--- config.mk ---
export PLATFORM = ihp-sg13g2
export DESIGN_NAME = alu_arbiter_flat
export DESIGN_NICKNAME = d
export VERILOG_FILES = /design/src/rtl/alu_pkg.sv /design/src/rtl/alu_arbiter_if.sv /design/src/rtl/rr_arb2.sv /design/src/rtl/alu_arbiter.sv /design/src/flat_wrapper.sv
export SDC_FILE = /design/constraint.sdc
export NUM_CORES = 1
export LEC_CHECK = 0
export ABC_AREA = 1
export BUFFER_PORTS_ARGS = -buffer_cell sg13g2_buf_4
export CAP_MARGIN = 0
export CORE_MARGIN = 20
export CORE_UTILIZATION = 50
export DETAILED_ROUTE_END_ITERATION = 10
export PLACE_DENSITY = 0.85
export SYNTH_ARGS = -nofsm -noshare
export SYNTH_HDL_FRONTEND = slang
export SYNTH_SLANG_ARGS = --single-unit
--- constraint.sdc ---
create_clock -name clk -period 1.2 [get_ports clk]
set_clock_uncertainty 0.05 [all_clocks]
set_input_delay 0.24 -clock clk [delete_from_list [all_inputs] [get_ports clk]]
set_output_delay 0.24 -clock clk [all_outputs]
set_load 0.005 [all_outputs]
--- src/rtl/alu_pkg.sv ---
// alu_pkg: shared definitions for the ALU arbiter slice.
//   - ALU_CTRL_W / NUM_REQ / DATA_W : widths and requester count
//   - NOP..SLT                      : ALU opcode encodings
//   - req_t                         : one queued ALU operation
package alu_pkg;

    localparam int ALU_CTRL_W = 5;
    localparam int NUM_REQ    = 2;
    localparam int DATA_W     = 32;

    // Opcodes stay plain constants rather than an enum: values above SLT
    // are legal on the wire and are forwarded untouched.
    localparam logic [ALU_CTRL_W-1:0] NOP = 5'd0;
    localparam logic [ALU_CTRL_W-1:0] ADD = 5'd1;
    localparam logic [ALU_CTRL_W-1:0] SUB = 5'd2;
    localparam logic [ALU_CTRL_W-1:0] AND = 5'd3;
    localparam logic [ALU_CTRL_W-1:0] OR  = 5'd4;
    localparam logic [ALU_CTRL_W-1:0] XOR = 5'd5;
    localparam logic [ALU_CTRL_W-1:0] NOR = 5'd6;
    localparam logic [ALU_CTRL_W-1:0] SL  = 5'd7;
    localparam logic [ALU_CTRL_W-1:0] SR  = 5'd8;
    localparam logic [ALU_CTRL_W-1:0] SLT = 5'd9;

    typedef struct packed {
        logic [ALU_CTRL_W-1:0] ctrl;
        logic                  sign;
        logic [DATA_W-1:0]     in1;
        logic [DATA_W-1:0]     in2;
    } req_t;

endpackage

--- src/rtl/alu_arbiter_if.sv ---
// alu_arbiter_if: request/response bundle between the requesters and the
// ALU arbiter.
//   req_valid/req_ready  : per-requester request handshake
//   req_ctrl/sign/in1/in2: per-requester operation
//   resp_valid/resp_ready: per-requester response handshake
//   resp_out/resp_zero   : shared result bus, owned by the valid requester
// Modports: master = requester side, slave = arbiter side.
interface alu_arbiter_if;
    import alu_pkg::*;

    logic [NUM_REQ-1:0]                 req_valid;
    logic [NUM_REQ-1:0]                 req_ready;
    logic [NUM_REQ-1:0][ALU_CTRL_W-1:0] req_ctrl;
    logic [NUM_REQ-1:0]                 req_sign;
    logic [NUM_REQ-1:0][DATA_W-1:0]     req_in1;
    logic [NUM_REQ-1:0][DATA_W-1:0]     req_in2;
    logic [NUM_REQ-1:0]                 resp_valid;
    logic [NUM_REQ-1:0]                 resp_ready;
    logic [DATA_W-1:0]                  resp_out;
    logic                               resp_zero;

    modport master (
        output req_valid, req_ctrl, req_sign, req_in1, req_in2, resp_ready,
        input  req_ready, resp_valid, resp_out, resp_zero
    );

    modport slave (
        input  req_valid, req_ctrl, req_sign, req_in1, req_in2, resp_ready,
        output req_ready, resp_valid, resp_out, resp_zero
    );

endinterface

--- src/rtl/rr_arb2.sv ---
// rr_arb2: two-input round-robin arbiter (purely combinational).
//   req[1:0] : requests
//   en       : grant enable (downstream can take a new entry)
//   last     : id of the most recently granted requester
//   gnt[1:0] : one-hot grant, all zero when en is low or nothing requests
//   gnt_id   : index of the winner (meaningful when gnt is non-zero)
// The last pointer is owned and updated by the caller.
module rr_arb2
    import alu_pkg::*;
(
    input  logic [NUM_REQ-1:0] req,
    input  logic               en,
    input  logic               last,
    output logic [NUM_REQ-1:0] gnt,
    output logic               gnt_id
);

    always_comb begin
        // NOTE: every output gets a default before the case so no path leaves
        // it unassigned, which would otherwise infer a latch.
        gnt_id = 1'b0;
        gnt    = '0;
        case (req)
            2'b10:   gnt_id = 1'b1;
            2'b11:   gnt_id = ~last;   // tie goes to whoever did not win last
            default: gnt_id = 1'b0;
        endcase
        if (en && (req != '0)) begin
            gnt = gnt_id ? 2'b10 : 2'b01;
        end
    end

endmodule

--- src/rtl/alu_arbiter.sv ---
// alu_arbiter: shares one combinational ALU between two requesters.
// Round-robin grant feeds an issue register that drives the ALU; a response
// register captures the ALU result. Both stages advance independently so
// one result per cycle flows while the owner keeps resp_ready high.
//   clk, reset_n             : clock, asynchronous active-low reset
//   bus (slave)              : request/response handshakes and data
//   alu_ctrl/sign/in1/in2    : ALU operand drive (zero while issue is empty)
//   alu_out/alu_zero         : ALU result, sampled into the response stage
module alu_arbiter
    import alu_pkg::*;
(
    input  logic                  clk,
    input  logic                  reset_n,
    alu_arbiter_if.slave          bus,
    output logic [ALU_CTRL_W-1:0] alu_ctrl,
    output logic                  alu_sign,
    output logic [DATA_W-1:0]     alu_in1,
    output logic [DATA_W-1:0]     alu_in2,
    input  logic [DATA_W-1:0]     alu_out,
    input  logic                  alu_zero
);

    // Issue stage
    logic iss_v;
    logic iss_id;
    req_t iss_q;

    // Response stage
    logic              rsp_v;
    logic              rsp_id;
    logic [DATA_W-1:0] rsp_out;
    logic              rsp_zero;

    logic last;

    logic               drain;
    logic               adv;
    logic               acc;
    logic [NUM_REQ-1:0] gnt;
    logic               gnt_id;
    logic               accept;
    req_t               sel;

    // Response leaves when its owner takes it; issue moves on when the
    // response slot is empty or emptying; a new request can enter when the
    // issue slot is empty or moving on.
    assign drain = rsp_v & bus.resp_ready[rsp_id];
    assign adv   = iss_v & (~rsp_v | drain);
    assign acc   = ~iss_v | adv;

    rr_arb2 u_arb (
        .req    (bus.req_valid),
        .en     (acc),
        .last   (last),
        .gnt    (gnt),
        .gnt_id (gnt_id)
    );

    assign accept        = |gnt;
    assign bus.req_ready = gnt;

    always_comb begin
        sel.ctrl = bus.req_ctrl[gnt_id];
        sel.sign = bus.req_sign[gnt_id];
        sel.in1  = bus.req_in1[gnt_id];
        sel.in2  = bus.req_in2[gnt_id];
    end

    // last resets to 1 so requester 0 wins the first tie.
    // NOTE: state registers use non-blocking assignments so every flop
    // samples the pre-edge values of the others.
    always_ff @(posedge clk or negedge reset_n) begin
        if (!reset_n) begin
            iss_v  <= 1'b0;
            iss_id <= 1'b0;
            // NOTE: payload registers are reset too; resp_out and the ALU
            // drive must read zero out of reset, not just the valid bits.
            iss_q  <= '0;
            last   <= 1'b1;
        end else if (accept) begin
            iss_v  <= 1'b1;
            iss_id <= gnt_id;
            iss_q  <= sel;
            last   <= gnt_id;
        end else if (adv) begin
            iss_v  <= 1'b0;
        end
    end

    always_ff @(posedge clk or negedge reset_n) begin
        if (!reset_n) begin
            rsp_v    <= 1'b0;
            rsp_id   <= 1'b0;
            rsp_out  <= '0;
            rsp_zero <= 1'b0;
        end else if (adv) begin
            rsp_v    <= 1'b1;
            rsp_id   <= iss_id;
            rsp_out  <= alu_out;
            rsp_zero <= alu_zero;
        end else if (drain) begin
            rsp_v    <= 1'b0;
        end
    end

    // ALU sees only registered operands; an empty issue slot drives a NOP.
    always_comb begin
        alu_ctrl = NOP;
        alu_sign = 1'b0;
        alu_in1  = '0;
        alu_in2  = '0;
        if (iss_v) begin
            alu_ctrl = iss_q.ctrl;
            alu_sign = iss_q.sign;
            alu_in1  = iss_q.in1;
            alu_in2  = iss_q.in2;
        end
    end

    assign bus.resp_valid = {rsp_v & rsp_id, rsp_v & ~rsp_id};
    assign bus.resp_out   = rsp_out;
    assign bus.resp_zero  = rsp_zero;

endmodule

--- src/flat_wrapper.sv ---
// flat-port wrapper written by rule: the top's interface ports become plain ports
module alu_arbiter_flat import alu_pkg::*;
  (clk, reset_n, alu_ctrl, alu_sign, alu_in1, alu_in2, alu_out, alu_zero, bus_req_valid, bus_req_ctrl, bus_req_sign, bus_req_in1, bus_req_in2, bus_resp_ready, bus_req_ready, bus_resp_valid, bus_resp_out, bus_resp_zero);
  alu_arbiter_if bus_i ();
  input  logic clk;
  input  logic reset_n;
  output logic [ALU_CTRL_W-1:0] alu_ctrl;
  output logic alu_sign;
  output logic [DATA_W-1:0] alu_in1;
  output logic [DATA_W-1:0] alu_in2;
  input  logic [DATA_W-1:0] alu_out;
  input  logic alu_zero;
  input wire logic [$bits(bus_i.req_valid)-1:0] bus_req_valid;
  input wire logic [$bits(bus_i.req_ctrl)-1:0] bus_req_ctrl;
  input wire logic [$bits(bus_i.req_sign)-1:0] bus_req_sign;
  input wire logic [$bits(bus_i.req_in1)-1:0] bus_req_in1;
  input wire logic [$bits(bus_i.req_in2)-1:0] bus_req_in2;
  input wire logic [$bits(bus_i.resp_ready)-1:0] bus_resp_ready;
  output wire logic [$bits(bus_i.req_ready)-1:0] bus_req_ready;
  output wire logic [$bits(bus_i.resp_valid)-1:0] bus_resp_valid;
  output wire logic [$bits(bus_i.resp_out)-1:0] bus_resp_out;
  output wire logic [$bits(bus_i.resp_zero)-1:0] bus_resp_zero;
  assign bus_i.req_valid = bus_req_valid;
  assign bus_i.req_ctrl = bus_req_ctrl;
  assign bus_i.req_sign = bus_req_sign;
  assign bus_i.req_in1 = bus_req_in1;
  assign bus_i.req_in2 = bus_req_in2;
  assign bus_i.resp_ready = bus_resp_ready;
  assign bus_req_ready = bus_i.req_ready;
  assign bus_resp_valid = bus_i.resp_valid;
  assign bus_resp_out = bus_i.resp_out;
  assign bus_resp_zero = bus_i.resp_zero;
  alu_arbiter u_core (.clk(clk), .reset_n(reset_n), .bus(bus_i), .alu_ctrl(alu_ctrl), .alu_sign(alu_sign), .alu_in1(alu_in1), .alu_in2(alu_in2), .alu_out(alu_out), .alu_zero(alu_zero));
endmodule
==> results of run 1 <==
## logic make-up (layout without fill, tap and decap cells)
group,Yosys count,count (layout)
buffers and inverters,177,576
AO/OA/AOI/OAI,34,34
flip-flops,108,108
AND/OR/NAND/NOR,543,543
## cell type report
class | count | share of cell area, %
clock buffer | 17 | 4.00
inverter | 113 | 3.88
multi-input combinational | 577 | 26.2
clock inverter | 4 | 0.116
timing repair buffer | 442 | 37.5
sequential | 108 | 28.3
## through the flow
step | hold slack, ns | TNS (ns) | area, µm² | worst slack (ns) | utilization, %
6_report | 0.0643 | -0.391 | 18700 | -0.143 | 84.5
5_1_grt | 0.0451 | -5.79 | 18700 | -0.260 | 84.5
4_1_cts | 0.0470 | -0.162 | 16900 | -0.112 | 76.1
3_5_place_dp | 0.227 | -2.39 | 15800 | -0.156 | 71.3
3_3_place_gp | 0.223 | -0.00886 | 15800 | -0.00857 | 71.2
2_1_floorplan | 0.215 | 0 | 11300 | 0.193 | -
## where the power goes
part	switching, mW	internal, mW
registers	0.832	7.27
logic	4.14	5.96
clock network	1.09	2.01
## sequential cells by signal (all words and copies together) (netlist names)
register / count
u_core.rsp_id: 1
u_core.iss_v: 1
u_core.rsp_v: 1
u_core.bus.resp_out: 32
u_core.bus.resp_zero: 1
u_core.iss_q: 70
u_core.last: 1
u_core.iss_id: 1
## routing by layer
layer,global-route usage [%],vias to the layer above
Metal1,-,3506
Metal2,29.1,3137
Metal3,17.8,236
Metal4,0.186,2
Metal5,0,-
## how the worst min path moves through the flow
stage | startpoint | endpoint | slack (ns) | depth (start not counted)
3_5_place_dp | u_core.iss_id | u_core.iss_id | 0.23 | 2
4_1_cts | alu_out[13] | u_core.bus.resp_out[13] | 0.05 | 3
6_report | alu_out[13] | u_core.bus.resp_out[13] | 0.06 | 3
2_1_floorplan | u_core.iss_id | u_core.iss_id | 0.21 | 2
5_1_grt | alu_out[13] | u_core.bus.resp_out[13] | 0.05 | 3
3_3_place_gp | u_core.iss_id | u_core.iss_id | 0.22 | 2
## worst max-delay path: cells and delay by family (launching register included)
family                 cells  cell delay [ns]
flip-flops                 1             0.21
buffers and inverters      3             0.21
AND/OR/NAND/NOR            4             0.33
## placed cells by master, fill, tap and decap left out
cell type    n
nand2_2    108
buf_16      29
dfrbpq_2     4
buf_4      236
nand3_1    143
dfrbpq_1   104
buf_2       35
o21ai_1     34
nor2b_1      1
buf_1       64
nand2_1    290
inv_2       61
inv_1       56
or2_1        1
buf_8       95
## Yosys cell counts (all sizes together)
library cell    n
nor2b           1
nand3         143
nand2         398
buf            64
or2             1
inv           113
dfrbpq        108
o21ai          34
## repair_timing
item / CTS / global route
gates resized for setup: 40 / 292
pin swaps: 2 / 11
setup endpoints to repair: 76 / 140
setup buffers: 14 / 29
==> flow_summary_export.csv, run 1 <==
group,metric,value,unit
floorplan,tap_cells,0,
floorplan,die_h,191,µm
cells_and_area,nets,1438,
detailed_routing,drt-initial-drc-count,390,
synth,synth_mux_area_share,0,%
synth,ys_seq_area_share,46.7,%
pwr,vdd_ir_drop_max,22.7,mV
place,dp_hpwl,25.3,mm
floorplan,die_area,36300,µm²
synth,synth_area,11300,µm²
detailed_routing,wl,34.9,mm
timing,rsz0062_at_grt,"true",
global_routing,grt_pass1_wl,47.4,mm
detailed_routing,drc,0,
timing,relSlewSlack,89.8,%
clock_tree,clk_pin_slew,0.03,ns
setup_path,r2r-start,"u_core.rsp_id",
pwr,powerDensity,1140,nW/µm²
timing,hold_viol_final,0,
timing,slew_viol_final,0,
timing,fmax,745,MHz
detailed_routing,routed_via_density,5.46,
setup_path,critical_path_required,0.91,ns
place,port_buffers,285,
place,place_inst,1210,
status,violations,"fanout limit, setup timing",
clock_tree,holdBufCountCts,0,
timing,worstMarginPinSlew,0.256,ns
synth,syn_avg_cell_area,13.1,µm²
timing,setup_violations,16,
clock_tree,clock-root-buffer,"buf_8",
setup_path,start_kind,"register",
setup_path,cp-end-kind,"output pin",
synth,synth_comb_area_leader,"simple AND/OR/NAND/NOR gates",
setup_path,arrival,1.05,ns
synth,ys_warn_count,1,
place,gp_congestion,0.611,
detailed_routing,dr.pass1.iters,5,
setup_path,critPathCapture,"bus_req_ready[0]",
timing,setup_ws,-0.143,ns
synth,syn_inst,862,
timing,drv_fanout,1,
global_routing,grt_use_total,11.4,%
floorplan,num_rows,39,
cells_and_area,n_antenna_cell,0,
floorplan,initial_core_util,51.2,%
cells_and_area,drive_gt1_share,45.0,%
global_routing,antenna_found_initial,0,
setup_path,cp_slowest_cell,"dfrbpq_2",
global_routing,grt_max_degree,17,
synth,ys_types,13,
clock_tree,cts_tree,"built",
pwr,total_power,21.3,mW
synth,yosysTopAreaCell,"dfrbpq_1",
floorplan,core-area,22100,µm²
synth,synth_top_area_share,46.7,%
setup_path,setup.worst_path.start,"u_core.rsp_id",
synth,syn-num-nets,1041,
synth,synthSimpleGateAreaFrac,37.3,%
clock_tree,clock_latency,0.30,ns
detailed_routing,dr_wl_metal3,14.7,mm
min_path,hp-class,"in -> reg",
detailed_routing,vias,6881,
detailed_routing,wl_metal2,18.7,mm
status,status,"complete, but fails checks",
cells_and_area,multi_input_area,4900,µm²
setup_path,reg2regPathDepth,10,
synth,synth_compound_area_share,2.72,%
run,drv_cap,0,
setup_path,critPathMaxStageDelay,0.21,ns
setup_path,crit_fanout,4,
setup_path,regToRegSetupSlack,0.03,ns
clock_tree,htree_levels,4,
synth,yosys_register_bits,108,
timing,period_share,112,%
cells_and_area,fillers,743,
floorplan,fp.dieW,191,µm
clock_tree,cts_buffer_depth,2,
clock_tree,cts_made_buffers,17,
cells_and_area,regArea,5300,µm²
setup_path,r2r-end,"u_core.iss_q[34]",
clock_tree,clock_sinks,108,
cells_and_area,area_growth,65.1,%
floorplan,io-pin-count,286,
synth,post_synth_xor_area_fraction,0,%
detailed_routing,ant_nets,0,
detailed_routing,dr_wl_metal4,1.50,mm
setup_path,crit_type,"reg -> out",
detailed_routing,routedWlPerCell,27.7,µm
global_routing,gr-total-overflow,0,
global_routing,first_global_vias,6797,
setup_path,path_cells,"inv_2, nand3_1, nand2_2, nand2_2, nand3_1, inv_1, buf_8",
synth,synthTopCellsByArea,"dfrbpq_1 (47%), nand2_1 (25%), nand3_1 (11%), inv_1 (5.3%), buf_8 (4.4%)",
cells_and_area,final-instance-count-excl-fill,1261,
pwr,p_leak,455,nW
timing,period_needed,1.34,ns
detailed_routing,topRoutingLayerUsed,"Metal5",
No activity file was read; power rests on OpenSTA's default activity.
==> run 2, diff against run 1 <==
--- a/config.mk
+++ b/config.mk
@@ -5,13 +5,13 @@
 export SDC_FILE = /design/constraint.sdc
 export NUM_CORES = 1
 export LEC_CHECK = 0
-export ABC_AREA = 1
+export ABC_AREA = 0
 export BUFFER_PORTS_ARGS = -buffer_cell sg13g2_buf_4
 export CAP_MARGIN = 0
 export CORE_MARGIN = 20
-export CORE_UTILIZATION = 50
+export CORE_UTILIZATION = 52
 export DETAILED_ROUTE_END_ITERATION = 10
-export PLACE_DENSITY = 0.85
+export PLACE_DENSITY = 0.9
 export SYNTH_ARGS = -nofsm -noshare
 export SYNTH_HDL_FRONTEND = slang
 export SYNTH_SLANG_ARGS = --single-unit
==> constraint.sdc (replaced) <==
create_clock -name clk -period 1.7 [get_ports clk]
set_clock_uncertainty 0.05 [all_clocks]
set_input_delay 0.34 -clock clk [delete_from_list [all_inputs] [get_ports clk]]
set_output_delay 0.34 -clock clk [all_outputs]
set_load 0.005 [all_outputs]
==> run 2 against run 1 <==
  * The flow finishes with violations (fanout limit)
  * First-iteration DRC count is 56% lower
  * Non-clock buffer count shrank 92
  * Global-route usage down 0.81 points
  * Critical path type unchanged
  * Critical endpoint is now alu_in2[15]
==> flow_summary_export.csv, run 2 <==
group,metric,value,unit
status,status,"complete, but fails checks",
status,violations,"fanout limit",
timing,setup_violations,0,
setup_path,cp-end-kind,"output pin",
floorplan,num_rows,36,
timing,drv_fanout,1,
clock_tree,clk_pin_slew,0.04,ns
clock_tree,clock-root-buffer,"buf_4",
timing,worstMarginPinSlew,0.245,ns
global_routing,grt_use_total,10.6,%
setup_path,critPathMaxStageDelay,0.25,ns
setup_path,crit_buf_inv,3,
timing,slew_viol_final,0,
global_routing,first_global_vias,4687,
place,place_area,13900,µm²
floorplan,tap_cells,0,
clock_tree,cts_buffer_depth,2,
floorplan,initial_core_util,53.3,%
detailed_routing,routed_via_density,5.55,
floorplan,fp.dieW,179,µm
timing,period_needed,1.59,ns
synth,synthTopCellsByArea,"dfrbpq_1 (53%), mux2_1 (31%), and2_1 (6.5%), buf_16 (5.4%), buf_4 (1.3%)",
timing,fmax,631,MHz
place,port_buffers,285,
run,drv_cap,0,
clock_tree,htree_levels,4,
pwr,powerDensity,695,nW/µm²
synth,synth_top_area_share,52.8,%
setup_path,path_common_cell,"buf_1",
timing,hold_viol_final,0,
cells_and_area,final_cell_mix,"buf_4 (287), mux2_1 (170), dfrbpq_1 (108)",
clock_tree,clock_sinks,108,
timing,period_share,93.3,%
clock_tree,cts_tree,"built",
global_routing,gr-total-overflow,0,
synth,yosysTopAreaCell,"dfrbpq_1",
pwr,p_leak,437,nW
detailed_routing,wl,25.3,mm
synth,synth_comb_area_leader,"multiplexers",
detailed_routing,vias,4130,
synth,ys_warn_count,1,
synth,syn-num-nets,580,
synth,synthSimpleGateAreaFrac,7.84,%
detailed_routing,ant_nets,0,
place,dp_hpwl,21.6,mm
cells_and_area,largest_register,"u_core.iss_q",
cells_and_area,area_growth,43.2,%
synth,post_synth_xor_area_fraction,0,%
setup_path,cp_slowest_cell,"dfrbpq_1",
cells_and_area,n_antenna_cell,0,
synth,syn_avg_cell_area,25.0,µm²
synth,ys_seq_area_share,52.8,%
synth,ys_top_cells_by_count,"mux2_1 (170), dfrbpq_1 (108), and2_1 (72)",
detailed_routing,drc,0,
synth,ys.flop_type,"dfrbpq_1",
synth,ys_types,21,
clock_tree,cts_made_buffers,17,
global_routing,grt_max_degree,17,
synth,yosys_register_bits,108,
detailed_routing,dr.pass1.iters,4,
floorplan,io-pin-count,286,
setup_path,crit_type,"reg -> out",
synth,syn_inst,401,
pwr,total_power,9.98,mW
cells_and_area,drive_gt1_share,43.0,%
clock_tree,clock_latency,0.34,ns
timing,rsz0062_at_grt,"false",
detailed_routing,routedWlPerCell,34.0,µm
cells_and_area,nets,921,
floorplan,die_h,179,µm
floorplan,die_area,32000,µm²
timing,tns,0,ns
cells_and_area,post-route-cell-area,14400,µm²
synth,synth_compound_area_share,0.308,%
setup_path,critical_path.top_delay_family,"buffers and inverters",
global_routing,grt_pass1_wl,36.7,mm
setup_path,arrival,1.20,ns
min_path,hp-class,"in -> reg",
pwr,vdd_ir_drop_max,11.9,mV
floorplan,core-area,18800,µm²
detailed_routing,dr_wl_metal4,284,µm
detailed_routing,dr_wl_metal3,11.6,mm
cells_and_area,final_common_cell,"buf_4",
detailed_routing,drt-initial-drc-count,172,
setup_path,start_kind,"register",
synth,synth_most_common_cell,"mux2_1",
synth,synth_area,10000,µm²
place,gp_congestion,0.622,
synth,synth_mux_area_share,31.8,%
timing,relSlewSlack,90.2,%
cells_and_area,finalCoreUtilization,76.3,%
setup_path,critical_path_required,1.31,ns
setup_path,path_cells,"buf_1, buf_1, and2_1, buf_4",
detailed_routing,wl_metal2,13.5,mm
cells_and_area,largest_register_ff_count,70,
setup_path,crit_fanout,7,
global_routing,antenna_found_initial,0,
## run 2: changes by cell type in the layout (fill, tap and decap cells not counted), sizes merged
cell and change:
a21o +1, a21oi +1, and2 +73, buf -92, inv -112, mux2 +175, nand2 -396, nand2b +2
nand3 -142, nor2 +4, nor2b +1, o21ai -33, or2 +1
## run 2: logic make-up (layout without fill, tap and decap cells)
group / Yosys count / after routing
buffers and inverters: 29 / 372
multiplexers: 175 / 175
AND/OR/NAND/NOR: 86 / 86
AO/OA/AOI/OAI: 3 / 3
flip-flops: 108 / 108
## run 2: cell type report
type | count | area [µm²]
clock buffer | 17 | 392
clock inverter | 4 | 21.8
fill | 703 | 4460
inverter | 1 | 5.44
multi-input combinational | 264 | 4000
sequential | 108 | 5290
timing repair buffer | 350 | 4640
## run 2: power breakdown
group | total (mW) | switching, mW | internal [mW]
clock network | 1.32 | 0.601 | 0.718
logic | 3.47 | 1.13 | 2.33
registers | 5.19 | 0.375 | 4.81
total | 9.98 | 2.11 | 7.86
## run 2: path summary, 6_finish.rpt
| kind | endpoint | slack [ns] | start | depth (start not counted) |
|---|---|---|---|---|
| worst max-delay path | alu_in2[15] | 0.11 | u_core.iss_v | 4 |
| worst min-delay path | u_core.last | 0.14 | bus_req_valid[0] | 3 |
| worst max register to register | u_core.bus.resp_out[4] | 0.27 | u_core.rsp_id | 6 |
| worst min register to register | u_core.last | 0.25 | u_core.last | 2 |
| max in group asynchronous | u_core.bus.resp_out[22] | 0.91 | reset_n | 3 |
| min in group asynchronous | u_core.iss_q[46] | 0.29 | reset_n | 2 |
## run 2: what timing repair did
action | 4_1_cts | 5_1_grt
setup endpoints to repair | 0 | 3
setup buffers | 0 | 0
hold buffers | 0 | 0
gates resized for setup | 0 | 1
## run 2: stage by stage
stage                     hold WS, ns  cells  setup slack (ns)
after floorplan                 0.223    401             0.440
after global routing            0.107    744            0.0460
after global placement          0.235    722             0.220
final                           0.138    744             0.115
after CTS                       0.123    744            0.0981
after detailed placement        0.248    723             0.153
## run 2: routing by layer
metal	global-route usage, %	up-vias	share of wire (%)
Metal1	-	2163	-
Metal2	26.4	1917	53
Metal3	17.1	50	46
Metal4	0	0	1.1
Metal5	0	-	0
## run 2: worst register-to-register path: cells and delay by family, from the launching register on
kind                   cells  stage delay (ns)
buffers and inverters      2             0.34
DFF                        1             0.22
muxes                      2             0.43
and+or+nand+nor            2             0.28
==> run 3, diff against run 2 <==
--- a/config.mk
+++ b/config.mk
@@ -9,9 +9,9 @@
 export BUFFER_PORTS_ARGS = -buffer_cell sg13g2_buf_4
 export CAP_MARGIN = 0
 export CORE_MARGIN = 20
-export CORE_UTILIZATION = 52
+export CORE_UTILIZATION = 50
 export DETAILED_ROUTE_END_ITERATION = 10
-export PLACE_DENSITY = 0.9
+export PLACE_DENSITY = 0.88
 export SYNTH_ARGS = -nofsm -noshare
 export SYNTH_HDL_FRONTEND = slang
 export SYNTH_SLANG_ARGS = --single-unit
==> constraint.sdc (replaced) <==
create_clock -name clk -period 1.7 [get_ports clk]
set_clock_uncertainty 0.05 [all_clocks]
set_input_delay 0.17 -clock clk [delete_from_list [all_inputs] [get_ports clk]]
set_output_delay 0.17 -clock clk [all_outputs]
set_load 0.01 [all_outputs]
==> run 3 against run 2 <==
  * The flow still finishes with violations (fanout limit)
  * Routed wire length increased by 5.3%
  * Fmax decreased by 0.63%
  * Global-route usage about the same
  * Cell count increased by 0.67%
  * Power increased by 11%
  * Via count decreased by 0.17%
  * Non-clock buffer count increased by 5
  * Core utilization increased by 0.98 points
  * Critical path depth increased by 2
  * Die area increased by 3.1%
  * Flip-flop and latch count unchanged
  * Largest cell class unchanged
  * Largest power group unchanged
==> flow_summary_export.csv, run 3 (synthesis gave the netlist of run 2 again) <==
group,metric,value,unit
detailed_routing,routed_via_density,5.50,
cells_and_area,largest_register_ff_count,70,
timing,period_share,93.8,%
clock_tree,cts_made_buffers,17,
setup_path,crit_fanout,8,
place,port_buffers,285,
timing,relSlewSlack,90.3,%
global_routing,gr-total-overflow,0,
status,violations,"fanout limit",
clock_tree,cts_buffer_depth,2,
clock_tree,clock_sinks,108,
clock_tree,clock_latency,0.29,ns
detailed_routing,drt-initial-drc-count,223,
pwr,intPower,8.59,mW
min_path,hp-class,"in -> async",
timing,fmax,627,MHz
cells_and_area,final-instance-count-excl-fill,749,
detailed_routing,vias,4123,
place,place_ws,0.298,ns
floorplan,io-pin-count,286,
global_routing,grt_use_total,10.6,%
global_routing,grt_max_degree,17,
setup_path,critical_path_required,1.48,ns
pwr,seqPwrFrac,47.1,%
setup_path,critPathMaxStageDelay,0.21,ns
global_routing,antenna_found_initial,0,
cells_and_area,largest_register,"u_core.iss_q",
detailed_routing,ant_nets,0,
setup_path,start_kind,"register",
place,place_inst,721,
pwr,vdd_ir_drop_max,18.0,mV
cells_and_area,fillers,684,
timing,rsz0062_at_grt,"false",
floorplan,die_h,182,µm
clock_tree,clk_pin_slew,0.03,ns
cells_and_area,nets,926,
floorplan,fp.dieW,182,µm
setup_path,cp-end-kind,"output pin",
global_routing,grt_pass1_wl,38.1,mm
timing,hold_viol_final,0,
clock_tree,cts_tree,"built",
status,status,"complete, but fails checks",
cells_and_area,final_common_cell,"buf_4",
clock_tree,cts_setup_buffers,0,
detailed_routing,wl,26.7,mm
floorplan,tap_cells,0,
cells_and_area,drive_gt1_share,42.9,%
setup_path,arrival,1.38,ns
timing,period_needed,1.60,ns
detailed_routing,drc,0,
run,drv_cap,0,
timing,holdWs,0.0195,ns
pwr,combPwrFrac,33.5,%
timing,setup_violations,0,
global_routing,first_global_vias,4573,
cells_and_area,area_growth,48.1,%
setup_path,path_common_cell,"nor2_2",
clock_tree,htree_levels,4,
timing,tns,0,ns
place,dp_hpwl,21.8,mm
timing,slew_viol_final,0,
floorplan,num_rows,36,
pwr,p_switching,2.45,mW
floorplan,core-area,19200,µm²
timing,setup_ws,0.105,ns
detailed_routing,dr.pass1.iters,4,
detailed_routing,routedWlPerCell,35.6,µm
floorplan,initial_core_util,52.2,%
cells_and_area,n_antenna_cell,0,
pwr,powerDensity,744,nW/µm²
pwr,power_frac_clock,19.4,%
clock_tree,clock-root-buffer,"buf_8",
timing,drv_fanout,1,
pwr,p_sw_share,22.2,%
timing,worstMarginPinSlew,0.244,ns
floorplan,die_area,33000,µm²
setup_path,crit_type,"reg -> out",
place,gp_congestion,0.609,
cells_and_area,final_cell_mix,"buf_4 (286), mux2_1 (170), dfrbpq_1 (108)",
setup_path,cp_slowest_cell,"dfrbpq_1",
pwr,p_leak,449,nW
setup_path,path_cells,"mux2_2, nor2_2, nor2_2, buf_1, and2_1, buf_4",
[run 3: power groups by stage]
stage               registers, mW  logic, mW  clock network (mW)
floorplan                    5.14       2.09                   0
global placement             5.18       3.60                   0
detailed placement           5.21       3.68                   0
CTS                          5.20       3.72                2.16
global route                 5.29       3.93                2.24
finish                       5.20       3.70                2.14
[run 3: layer usage]
layer   GRT usage, %  up-vias  routed length (µm)
Metal2          27.6     1898               14900
Metal4             0        2                 282
Metal1             -     2166                   -
Metal3          16.2       57               11500
Metal5             0        -                  12
[run 3: worst paths after layout]
path / startpoint / endpoint / slack (ns) / cells after the start
max: u_core.rsp_id / bus_req_ready[0] / 0.10 / 6
min: reset_n / u_core.iss_q[26] / 0.02 / 1
max reg2reg: u_core.rsp_id / u_core.bus.resp_zero / 0.22 / 6
min reg2reg: u_core.last / u_core.last / 0.25 / 2
max in group asynchronous: reset_n / u_core.iss_q[10] / 1.01 / 3
min in group clk: bus_req_valid[0] / u_core.last / 0.02 / 3
[run 3: worst max-delay path: cells and delay by family (launching register included)]
family	cells	cell delay (ns)
buffers and inverters	2	0.31
DFF	1	0.21
and+or+nand+nor	3	0.38
muxes	1	0.18
[run 3: timing repair]
action	in CTS	in global routing
setup endpoints to repair	0	7
hold buffers	2	5
endpoints found under the hold margin	2	5
gates resized for setup	0	1
[run 3: area by class of cell]
cell class	instances	area (µm²)	share of cell area, %
Multi-Input combinational cell	264	4000	27.0
Clock inverter	4	21.8	0.147
Timing Repair Buffer	355	4770	32.2
Sequential cell	108	5290	35.6
Inverter	1	5.44	0.0367
Clock buffer	17	749	5.05
[run 3: through the flow]
step	area, µm²	total power, mW	utilization, %
2_1_floorplan	10000	7.23	-
3_3_place_gp	13900	8.79	72.6
3_5_place_dp	14000	8.90	72.7
4_1_cts	14800	11.1	76.9
5_1_grt	14800	11.5	77.3
6_report	14800	11.0	77.3
